### src/rtl/var_table_responder.sv
// var_table_responder
//   Memory-side responder for the variable-table access protocol. Holds a
//   small register-file table, serves one read or write per request with a
//   fixed latency, and zero-clears the whole table on initial_request.
module var_table_responder #(
  parameter int var_table_address_size = 3,
  parameter int data_width             = 8,
  parameter int read_latency           = 2
) (
  input  logic                              clock,
  input  logic                              reset,
  input  logic                              mem_request,
  input  logic [var_table_address_size-1:0] var_table_address,
  input  logic                              mem_read,
  input  logic                              mem_write,
  input  logic [data_width-1:0]             write_data,
  input  logic                              initial_request,
  output logic [data_width-1:0]             var_table_output,
  output logic                              reg_write,
  output logic                              mem_finish,
  output logic                              initial_finish,
  output logic                              cmd_error,
  output logic                              busy
);

  localparam int AW    = var_table_address_size;
  localparam int DW    = data_width;
  localparam int DEPTH = 2 ** AW;
  localparam int LAT_W = $clog2(read_latency + 1);

  // WAIT runs read_latency-1 cycles, so the counter is loaded with that
  // value at accept and WAIT exits when it reaches one.
  localparam logic [LAT_W-1:0] LAT_LOAD = LAT_W'(read_latency - 1);
  localparam logic [LAT_W-1:0] LAT_ONE  = LAT_W'(1);
  localparam logic [AW-1:0]    CLR_ONE  = AW'(1);

  typedef enum logic [1:0] {
    S_IDLE,
    S_WAIT,
    S_DONE,
    S_CLEAR
  } state_e;

  state_e            state_q, state_d;
  logic [LAT_W-1:0]  lat_cnt_q, lat_cnt_d;
  logic [AW-1:0]     clr_cnt_q, clr_cnt_d;

  // Command captured at accept; inputs are ignored afterwards.
  logic [AW-1:0]     addr_q, addr_d;
  logic              rd_q, rd_d;
  logic              wr_q, wr_d;
  logic [DW-1:0]     wdata_q, wdata_d;

  logic [DW-1:0]     rdata_q, rdata_d;
  logic [DW-1:0]     table_q [DEPTH];
  logic [DW-1:0]     table_d [DEPTH];

  // A command is legal only when exactly one of read/write is set.
  logic              in_is_read;
  logic              cmd_is_read;
  logic              cmd_is_write;

  assign in_is_read   = mem_read & ~mem_write;
  assign cmd_is_read  = rd_q & ~wr_q;
  assign cmd_is_write = wr_q & ~rd_q;

  // Next-state, datapath and completion pulses for the access FSM.
  always_comb begin
    // NOTE: every signal written here gets a default first, so no path
    // leaves one unassigned and no latch is inferred.
    state_d        = state_q;
    lat_cnt_d      = lat_cnt_q;
    clr_cnt_d      = clr_cnt_q;
    addr_d         = addr_q;
    rd_d           = rd_q;
    wr_d           = wr_q;
    wdata_d        = wdata_q;
    rdata_d        = rdata_q;
    table_d        = table_q;
    mem_finish     = 1'b0;
    reg_write      = 1'b0;
    cmd_error      = 1'b0;
    initial_finish = 1'b0;

    unique case (state_q)
      S_IDLE: begin
        if (initial_request) begin
          // Clearing has priority over a simultaneous access request.
          state_d   = S_CLEAR;
          clr_cnt_d = '0;
        end else if (mem_request) begin
          addr_d    = var_table_address;
          rd_d      = mem_read;
          wr_d      = mem_write;
          wdata_d   = write_data;
          lat_cnt_d = LAT_LOAD;
          if (read_latency > 1) begin
            state_d = S_WAIT;
          end else begin
            // Single-cycle latency: read data is captured on the accept edge.
            state_d = S_DONE;
            if (in_is_read) begin
              rdata_d = table_q[var_table_address];
            end
          end
        end
      end

      S_WAIT: begin
        if (lat_cnt_q == LAT_ONE) begin
          state_d = S_DONE;
          // Read data is registered on the edge entering DONE.
          if (cmd_is_read) begin
            rdata_d = table_q[addr_q];
          end
        end else begin
          lat_cnt_d = lat_cnt_q - LAT_ONE;
        end
      end

      S_DONE: begin
        state_d    = S_IDLE;
        mem_finish = 1'b1;
        if (cmd_is_read) begin
          reg_write = 1'b1;
        end else if (cmd_is_write) begin
          // Committed on the edge leaving DONE.
          table_d[addr_q] = wdata_q;
        end else begin
          cmd_error = 1'b1;
        end
      end

      S_CLEAR: begin
        table_d[clr_cnt_q] = '0;
        clr_cnt_d          = clr_cnt_q + CLR_ONE;
        if (&clr_cnt_q) begin
          initial_finish = 1'b1;
          state_d        = S_IDLE;
        end
      end

      default: begin
        state_d = S_IDLE;
      end
    endcase
  end

  // State, captured command, read register and table storage.
  always_ff @(posedge clock or negedge reset) begin
    if (!reset) begin
      state_q   <= S_IDLE;
      lat_cnt_q <= '0;
      clr_cnt_q <= '0;
      addr_q    <= '0;
      rd_q      <= 1'b0;
      wr_q      <= 1'b0;
      wdata_q   <= '0;
      rdata_q   <= '0;
      // NOTE: the table is a flop array, not a RAM macro, so it can and
      // must be cleared by reset; the controller relies on all-zero words.
      for (int i = 0; i < DEPTH; i++) begin
        table_q[i] <= '0;
      end
    end else begin
      // NOTE: non-blocking assignments so every flop samples the
      // pre-edge value of every other flop.
      state_q   <= state_d;
      lat_cnt_q <= lat_cnt_d;
      clr_cnt_q <= clr_cnt_d;
      addr_q    <= addr_d;
      rd_q      <= rd_d;
      wr_q      <= wr_d;
      wdata_q   <= wdata_d;
      rdata_q   <= rdata_d;
      for (int i = 0; i < DEPTH; i++) begin
        table_q[i] <= table_d[i];
      end
    end
  end

  assign var_table_output = rdata_q;
  assign busy             = (state_q != S_IDLE);

endmodule

### config.mk
export PLATFORM = asap7
export DESIGN_NAME = var_table_responder
export DESIGN_NICKNAME = d
export VERILOG_FILES = /design/src/rtl/var_table_responder.sv
export SDC_FILE = /design/constraint.sdc
export NUM_CORES = 1
export LEC_CHECK = 0
export CAP_MARGIN = 20
export CORE_MARGIN = 2.5
export CORE_UTILIZATION = 40
export CORNER = TC
export DETAILED_ROUTE_END_ITERATION = 8
export DONT_BUFFER_PORTS = 1
export PLACE_DENSITY_LB_ADDON = 0.3
export SLEW_MARGIN = 20
export SYNTH_ARGS = -nofsm -noshare
export SYNTH_HDL_FRONTEND = slang
export SYNTH_SLANG_ARGS = --single-unit
### constraint.sdc
# times in ps, capacitances in fF
create_clock -name clock -period 470 [get_ports clock]
set_clock_uncertainty 10 [all_clocks]
set_input_delay 47 -clock clock [delete_from_list [all_inputs] [get_ports clock]]
set_output_delay 47 -clock clock [all_outputs]
set_load 2 [all_outputs]
==> results of run 1 <==
[worst reg2reg max path: stages, from the launching register on]
cell,delay [ps]
DFFASRHQNx1,106
INVx4,29
NAND2x1,19
OR5x1,107
OR4x1,69
AND3x1,19
[registers in the layout, indices dropped and copies added, names as in the netlist]
register,cells
clr_cnt_q,3
wr_q,1
lat_cnt_q,2
var_table_output,8
addr_q,3
rd_q,1
state_q,2
wdata_q,8
table_q,64
[path summary, 6_finish.rpt]
path / cells after the start / slack [ps] / to
worst max-delay path: 5 / 108 / var_table_output[1]$_DFFE_PN0P_
worst min-delay path: 3 / 3 / table_q[59]$_DFFE_PN0P_
worst max register to register: 5 / 108 / var_table_output[1]$_DFFE_PN0P_
worst min register to register: 1 / 46 / table_q[54]$_DFFE_PN0P_
max in group asynchronous: 3 / 357 / table_q[55]$_DFFE_PN0P_
min in group clock: 3 / 5 / addr_q[2]$_DFFE_PN0P_
[timing repair]
action | 4_1_cts | 5_1_grt
endpoints found under the hold margin | 108 | 11
setup endpoints to repair | 0 | 0
hold buffers | 29 | 1
[cell usage in the layout, fill, tap and decap left out, types with 2 or more instances in the layout]
cell and count:
OAI21x1 3, TIEHIx1 92, BUFx4 9, BUFx3 5
DFFASRHQNx1 92, INVx4 2, OR3x1 8, OR4x1 10
INVx1 52, BUFx2 30, NOR2x1 15, NAND2x2 4
OAI22x1 64, AND4x1 3, AO221x1 2, BUFx10 2
OA211x2 29, BUFx8 3, AO222x2 2, AND2x4 4
NAND2x1 41, AO21x1 19, AND3x1 6, OA21x2 8
AO32x1 8, OR5x1 2, OR2x2 2
[report_power, final]
| part | switching, mW | internal [mW] | total, mW | leakage [nW] |
|---|---|---|---|---|
| Sequential | 0.141 | 0.338 | 0.479 | 14.3 |
| Clock | 0.0760 | 0.0704 | 0.146 | 2.41 |
| Combinational | 0.204 | 0.195 | 0.399 | 28.7 |
[cell usage after synthesis (6+ instances only)]
cell type    number  area, um2
DFFASRHQNx1      92       34.9
OAI22x1          64       9.33
INVx1            52       2.27
NAND2x1          41       3.59
OA211x2          29       3.38
BUFx2            22       1.60
AO21x1           19       1.66
NOR2x1           15       1.31
BUFx3            10      0.875
OR4x1            10       1.02
AO32x1            8      0.933
BUFx6f            8       1.17
OA21x2            8      0.816
OR3x1             8      0.700
AND3x1            6      0.525
[metal layers]
layer,up-vias,GRT usage
M4,28,0.0132
M6,0,0
M2,2552,0.123
M5,0,0.0169
M1,1584,-
M7,-,0
M3,236,0.0953
[area by class of cell]
cell class | count | share of cell area
clock buffers | 14 | 0.0231
clock inverters | 2 | 0.00212
inverters | 54 | 0.0320
multi-input cells | 236 | 0.356
flip-flops and latches | 92 | 0.461
well taps | 94 | 0.0362
tie cells | 92 | 0.0532
repair buffers | 35 | 0.0360
[kinds of logic after synthesis]
logic type	after synthesis	share of synthesized area
and+or+nand+nor	99	0.140
buffers and inverters	95	0.0908
other	1	0.000643
AOI/OAI and AO/OA	137	0.256
DFF	92	0.512
[per-stage QoR]
step / total power, mW / hold WS, ps / cells / worst slack, ps / cell area (um2)
4_1_cts: 1.03 / 1.55 / 618 / 112 / 75.6
3_3_place_gp: 0.852 / 21.9 / 573 / 124 / 71.5
3_5_place_dp: 0.857 / 22.1 / 573 / 116 / 71.5
6_report: 1.02 / 3.09 / 619 / 108 / 75.7
5_1_grt: 1.06 / 0.329 / 619 / 99.1 / 75.7
2_1_floorplan: 0.832 / 15.8 / 515 / 196 / 72.0
==> results.md, run 1 <==
* Total I/O pin count at 30
* Family with the most delay on the worst path: simple AND/OR/NAND/NOR gates
* Sequential share of the synthesized area at 0.512
* Post-layout nets at 537
* Fraction of registers with async set/reset at 1.00
* DRT Wirelength at 1.35 mm
* CTS sink cnt at 92
* H-tree lvl count at 3
* RSZ-0062 raised after global routing: no
* Root Buffer: BUFx4
* Max cap viols at 0
* Fin util at 0.460
* Worst-path clk slew at 27 ps
* HP Class: input pin to async pin
* CTS tree: built
* Total die area at 326 um2
* M3 wire len at 647 um
* Most used DFF post-synth: DFFASRHQNx1
* Post-layout min period at 362 ps
* Mapped Area at 68.1 um2
* Mapped Cells at 424
* PwrDens at 13,500 mW/mm2
* P_leak at 45.4 nW
* Final Cycle Share at 0.770
* R2r startpoint: state_q[0]$_DFFE_PN0P_
* Die X at 18.0 um
* Setup TNS at 0 ps
* # Post-CTS Setup Buffers at 0
* Max VDD drop at 2.51 mV
* Post-synthesis area per instance at 0.161 um2
* Crit start category: flip-flop
* Fill cells at 807
* Wire length of the first global-routing pass at 2.12 mm
* Routed Antenna Nets at 0
* Wl on M2 at 552 um
* Final Hold Fails at 0
* GPL Wtd Cong at 0.551
* GRT Overall Usage at 0.0508
* Crit path cell chain: INVx4, NAND2x1, OR5x1, OR4x1, AND3x1
* TritonCTS buffer count at 9
* Starting density of the core at 0.414
* Final Max Tran Viols at 0
* Via density at 7.11
* Clock latency at the later pin of the worst-skew pair at 66 ps
* Syn. warnings at 1
* Status: finished, final reports clean
* Area grow syn2layout at 11.2%
* Top routing layer in use: M5
* # setup viols final at 0
* Critical path type: flip-flop to flip-flop
* Core Area at 164 um2
* Largest net degree at the start of global routing at 93
* Crit-path slowest cell: OR5x1
* Vias in the first global route at 3,891
* CP endpoint kind: flip-flop
* Worst Tran Pin Value at 269 ps
* Seq. cell area at 34.9 um2
* Iteration-0 DRC Markers at 121
* Number of synthesized register bits at 92
* Worst EP required at 521 ps
* Vias at 4,400
* Multi-input gate area at 27.0 um2
* Grt total ovfl at 0
* Final HPWL DP at 958 um
* Avg WL per Cell at 2.18 um
* Share of cells above drive strength 1 at 0.200
* Max Root-Sink Buffers at 2
* Crit-path max FO at 19
* CP startpoint: state_q[0]$_DFFE_PN0P_
* Max-Slew Margin vs Limit at 0.158
* First-pass DRT Iterations at 4
* Die H at 18.0 um
* Worst path bufs/invs at 1
* Max Freq at 2.76 GHz
* Post-route DRC at 0
* Netlist cell types at 33
* Ant. Diodes at 0
* Crit-path max cell delay at 107 ps
* WL M4 at 116 um
* CP arrival at 413 ps
* # port buffers at 0
* # rows at 47
No activity file was read; power rests on OpenSTA's default activity.
==> run 2, diff against run 1 <==
==> constraint.sdc (replaced) <==
# times in ps, capacitances in fF
create_clock -name clock -period 330 [get_ports clock]
set_clock_uncertainty 10 [all_clocks]
set_input_delay 33 -clock clock [delete_from_list [all_inputs] [get_ports clock]]
set_output_delay 33 -clock clock [all_outputs]
set_load 2 [all_outputs]
==> run 2 against run 1 <==
Against the previous run: cell count grew 3.2%; critical path type unchanged; worst hold slack lost 2.1 ps; register-to-register slack lost 79 ps; die area is the same; largest cell class unchanged; core utilization grew 0.99 points; first-iteration DRC count grew 30%; via count grew 4.5%; clock power grew 40%; highest routed layer unchanged.
==> results.md, run 2 (synthesized netlist as in run 1, its figures left out) <==
* M3 wire len at 708 um
* Final Hold Fails at 0
* CTS sink cnt at 92
* Critical path type: flip-flop to flip-flop
* Post-route DRC at 0
* Total die area at 326 um2
* Crit-path max FO at 8
* Max reg flops at 64
* Share of power burned in registers at 0.455
* Ant. Diodes at 0
* Grt total ovfl at 0
* Share of cells above drive strength 1 at 0.229
* # setup viols final at 0
* Worst-path clk slew at 26 ps
* PwrDens at 19,100 mW/mm2
* Clock latency at the later pin of the worst-skew pair at 65 ps
* Post-layout nets at 558
* Worst EP required at 365 ps
* Vias at 4,596
* First-pass DRT Iterations at 4
* Flop-to-flop setup slack at 29 ps
* Root Buffer: BUFx4
* P_leak at 47.3 nW
* Max Root-Sink Buffers at 2
* HP Class: input pin to async pin
* Setup TNS at 0 ps
* Avg WL per Cell at 2.24 um
* Iteration-0 DRC Markers at 157
* Post-layout min period at 301 ps
* M4 Use GR at 0.0140
* Final Cycle Share at 0.911
* Largest net degree at the start of global routing at 93
* GR Util M2 at 0.128
* Core Area at 164 um2
* Cells on worst reg2reg path at 4
* RSZ-0062 raised after global routing: no
* Clock share of power at 0.139
* Die H at 18.0 um
* Worst Tran Pin Value at 147 ps
* Net switching power at 602 uW
* Finished Cell Area at 77.3 um2
* Wl on M2 at 562 um
* Status: finished, final reports clean
* TritonCTS buffer count at 9
* CP arrival at 335 ps
* Most frequent cells in the layout: DFFASRHQNx1, TIEHIx1, OAI22x1
* Max-Slew Margin vs Limit at 0.542
* Switching share of power at 0.408
* Wire length of the first global-routing pass at 2.25 mm
* Max VDD drop at 4.47 mV
* Biggest register: table_q
* Total I/O pin count at 30
* Die X at 18.0 um
* Routed Antenna Nets at 0
* Final HPWL DP at 981 um
* Starting density of the core at 0.414
* Via density at 7.19
* Worst Hold Slack at 0.957 ps
* CTS tree: built
* GRT Overall Usage at 0.0541
* Final Max Tran Viols at 0
* Crit start category: flip-flop
* R2R Path End: table_q[21]$_DFFE_PN0P_
* M3 Usage GRT at 0.105
* Power share of the combinational group at 0.406
* Max Freq at 3.33 GHz
* Area grow syn2layout at 13.6%
* Max cap viols at 0
* # port buffers at 0
* H-tree lvl count at 3
* Cell internal pwr at 872 uW
* Area after DPL at 72.0 um2
* # rows at 47
* WL M4 at 126 um
* DRT Wirelength at 1.43 mm
* CP endpoint kind: flip-flop
* GPL Wtd Cong at 0.549
* Gr busiest metal: M2
* R2r startpoint: rd_q$_DFFE_PN0P_
* Vias in the first global route at 4,083
[run 2: cell count changes in the layout (fill, tap and decap cells not counted)]
cell and delta:
BUFx2 +15, BUFx3 +6, BUFx8 +1, INVx3 -1
INVx4 -1
[run 2: layout make-up]
| class | instances | area (um2) |
|---|---|---|
| Multi-Input combinational cell | 236 | 27.0 |
| Fill cell | 800 | 87.2 |
| Tie cell | 92 | 4.02 |
| Sequential cell | 92 | 34.9 |
| Clock buffer | 15 | 1.82 |
| Tap cell | 94 | 2.74 |
| Timing Repair Buffer | 56 | 4.45 |
| Inverter | 54 | 2.42 |
[run 2: stage by stage]
stage,utilization,cells,power [mW],setup WS (ps)
floorplan,-,515,1.19,56.3
global placement,0.438,579,1.23,30.9
detailed placement,0.438,579,1.24,32.3
CTS,0.470,639,1.48,28.9
global route,0.470,639,1.53,16.3
finish,0.470,639,1.47,29.5
[run 2: worst max path at each step]
stage                           start                 endpoint  slack (ps)  cells past startpoint
2_1_floorplan  state_q[0]$_DFFE_PN0P_  table_q[10]$_DFFE_PN0P_          56                      7
3_3_place_gp   state_q[0]$_DFFE_PN0P_  table_q[34]$_DFFE_PN0P_          31                      5
3_5_place_dp   state_q[1]$_DFFE_PN0P_  table_q[59]$_DFFE_PN0P_          32                      5
4_1_cts        state_q[0]$_DFFE_PN0P_  table_q[35]$_DFFE_PN0P_          29                      5
5_1_grt              rd_q$_DFFE_PN0P_  table_q[35]$_DFFE_PN0P_          16                      5
6_report             rd_q$_DFFE_PN0P_  table_q[21]$_DFFE_PN0P_          29                      4
[run 2: timing repair]
| action | in CTS | in global routing |
|---|---|---|
| hold buffers | 45 | 0 |
| hold endpoints to repair | 110 | 0 |
| setup buffers | 0 | 0 |
[run 2: per-layer routing]
metal / vias to the layer above / part of all wire
M7: - / 0
M6: 0 / 0
M5: 0 / 0.025
M4: 29 / 0.088
M3: 255 / 0.49
M2: 2687 / 0.39
M1: 1625 / -
[run 2: power groups by stage]
stage                     clock, mW  sequential, mW  combinational [mW]
after floorplan                   0           0.588               0.597
after global placement            0           0.680               0.551
after detailed placement          0           0.678               0.558
after CTS                     0.207           0.670               0.600
after global routing          0.217           0.682               0.632
final                         0.205           0.670               0.599
[run 2: worst max-delay path, stage by stage, from the launching register on]
cell and delay (ps):
DFFASRHQNx1 76, INVx1 22, OR5x1 64, OR3x1 75, OAI22x1 27
==> run 3, diff against run 2 <==
--- a/config.mk
+++ b/config.mk
@@ -6,12 +6,14 @@
 export NUM_CORES = 1
 export LEC_CHECK = 0
 export CAP_MARGIN = 20
+export CORE_ASPECT_RATIO = 0.9
 export CORE_MARGIN = 2.5
 export CORE_UTILIZATION = 40
 export CORNER = TC
 export DETAILED_ROUTE_END_ITERATION = 8
 export DONT_BUFFER_PORTS = 1
 export PLACE_DENSITY_LB_ADDON = 0.3
+export SKIP_LAST_GASP = 1
 export SLEW_MARGIN = 20
 export SYNTH_ARGS = -nofsm -noshare
 export SYNTH_HDL_FRONTEND = slang
==> run 3 against run 2 <==
Against the previous run: the run now ends with negative hold slack unresolved; clock-buffer cell count is 3 lower; routed wire length down 1.0%; sequential cell count unchanged; worst setup slack got worse by 6.2 ps; core utilization is 0.44 points lower; fmax down 2.0%; non-clock buffer count is 1 higher; power increased by 0.14%; critical path depth is the same; sequential share of layout area is essentially flat; critical endpoint is now table_q[25]$_DFFE_PN0P_.
==> results.md, run 3 (synthesized netlist as in run 1, its figures left out) <==
* CTS sink cnt at 92
* CP arrival at 342 ps
* R2r startpoint: addr_q[2]$_DFFE_PN0P_
* Post-route DRC at 0
* Stages on the worst setup path at 4
* Placed cell count at 575
* H-tree lvl count at 3
* Via density at 7.09
* Worst EP required at 366 ps
* Crit start category: flip-flop
* Share of cells above drive strength 1 at 0.232
* HP Class: input pin to async pin
* Max cap viols at 0
* Worst path bufs/invs at 1
* RSZ-0062 raised after global routing: no
* Vias at 4,517
* First-pass DRT Iterations at 3
* # port buffers at 0
* Max Freq at 3.26 GHz
* Biggest register: table_q
* Status: finished, violations left
* Family with the most delay on the worst path: flip-flops
* Critical path type: flip-flop to flip-flop
* Root Buffer: BUFx4
* Most frequent cells in the layout: DFFASRHQNx1, TIEHIx1, OAI22x1
* Total I/O pin count at 30
* PwrDens at 19,100 mW/mm2
* Crit-path slowest cell: DFFASRHQNx1
* # Post-CTS Setup Buffers at 0
* Post-layout min period at 307 ps
* Final Cycle Share at 0.929
* TritonCTS buffer count at 9
* DP Worst Slack at 30.0 ps
* Max VDD drop at 3.59 mV
* P_leak at 47.4 nW
* R2R Path End: table_q[25]$_DFFE_PN0P_
* Violated checks: negative hold slack
* Area grow syn2layout at 13.5%
* DRT Wirelength at 1.42 mm
* Ant. Diodes at 0
* Wire length of the first global-routing pass at 2.25 mm
* CP startpoint: addr_q[2]$_DFFE_PN0P_
* Worst Tran Pin Value at 169 ps
* Avg WL per Cell at 2.23 um
* GPL Wtd Cong at 0.563
* Final Hold Fails at 2
* Final Max Tran Viols at 0
* Cts hold-fix bufs at 46
* Clock latency at the later pin of the worst-skew pair at 66 ps
* Cells on worst reg2reg path at 4
* Largest net degree at the start of global routing at 93
* Flop-to-flop setup slack at 23 ps
* Worst Hold Slack at -1.64 ps
* Crit-path max FO at 9
* Core Area at 166 um2
* Starting density of the core at 0.410
* Crit-path max cell delay at 101 ps
* Setup TNS at 0 ps
* Final HPWL DP at 987 um
* Max reg flops at 64
* # setup viols final at 0
* Die H at 17.4 um
* Vias in the first global route at 4,020
* Crit path capture: table_q[25]$_DFFE_PN0P_
* CTS tree: built
* Post-layout nets at 559
* Worst Slack Setup Final at 23.3 ps
* CP endpoint kind: flip-flop
* Routed Antenna Nets at 0
* Max Root-Sink Buffers at 2
* Final std cells w/o fill at 637
* Iteration-0 DRC Markers at 138
* Max-Slew Margin vs Limit at 0.471
* GRT Overall Usage at 0.0541
* Grt total ovfl at 0
* Die X at 18.7 um
* # rows at 45
* Worst-path clk slew at 28 ps
* Total die area at 326 um2
* Crit path cell chain: INVx1, AND2x4, AO32x1, OAI22x1
==> run 3: routing by layer <==
| metal | wire, um | part of all wire | GRT usage |
|---|---|---|---|
| M7 | 0 | 0 | 0 |
| M3 | 669 | 0.47 | 0.101 |
| M2 | 587 | 0.41 | 0.133 |
| M6 | 0 | 0 | 0 |
| M5 | 32 | 0.023 | 0.0157 |
| M4 | 129 | 0.091 | 0.0139 |
==> run 3: cell type report <==
| cell class | count | area (um2) |
|---|---|---|
| tie cells | 92 | 4.02 |
| clock buffers | 12 | 1.50 |
| fillers | 827 | 88.7 |
| multi-input cells | 236 | 27.0 |
| clock inverters | 4 | 0.350 |
| inverters | 54 | 2.42 |
| repair buffers | 57 | 4.52 |
| well taps | 90 | 2.62 |
| flip-flops and latches | 92 | 34.9 |
==> run 3: worst min path at each step <==
stage                     slack, ps                 endpoint     startpoint  cells after the start
final                            -2  table_q[58]$_DFFE_PN0P_          reset                      3
after CTS                         4   wdata_q[6]$_DFFE_PN0P_  write_data[6]                      4
after floorplan                   2    addr_q[0]$_DFFE_PN0P_          reset                      0
after global placement            9  table_q[57]$_DFFE_PN0P_          reset                      0
after detailed placement          9  table_q[57]$_DFFE_PN0P_          reset                      0
after global routing              1  table_q[58]$_DFFE_PN0P_          reset                      3
==> run 3: where the power goes <==
part | total [mW] | switching (mW) | internal, mW
registers | 0.674 | 0.193 | 0.481
logic | 0.598 | 0.307 | 0.291
clock network | 0.204 | 0.114 | 0.0907
==> run 3: stage by stage <==
step | utilization | power, mW | cell area, um2 | hold slack (ps)
global placement | 0.433 | 1.23 | 71.9 | 8.96
CTS | 0.466 | 1.48 | 77.3 | 3.51
floorplan | - | 1.19 | 72.0 | 1.84
detailed placement | 0.433 | 1.24 | 71.9 | 9.15
finish | 0.466 | 1.48 | 77.3 | -1.64
global route | 0.466 | 1.53 | 77.3 | 1.01
==> run 3: worst register-to-register path, stage by stage (launching register included) <==
cell         delay (ps)
DFFASRHQNx1         101
INVx1                44
AND2x4               37
AO32x1               66
OAI22x1              30
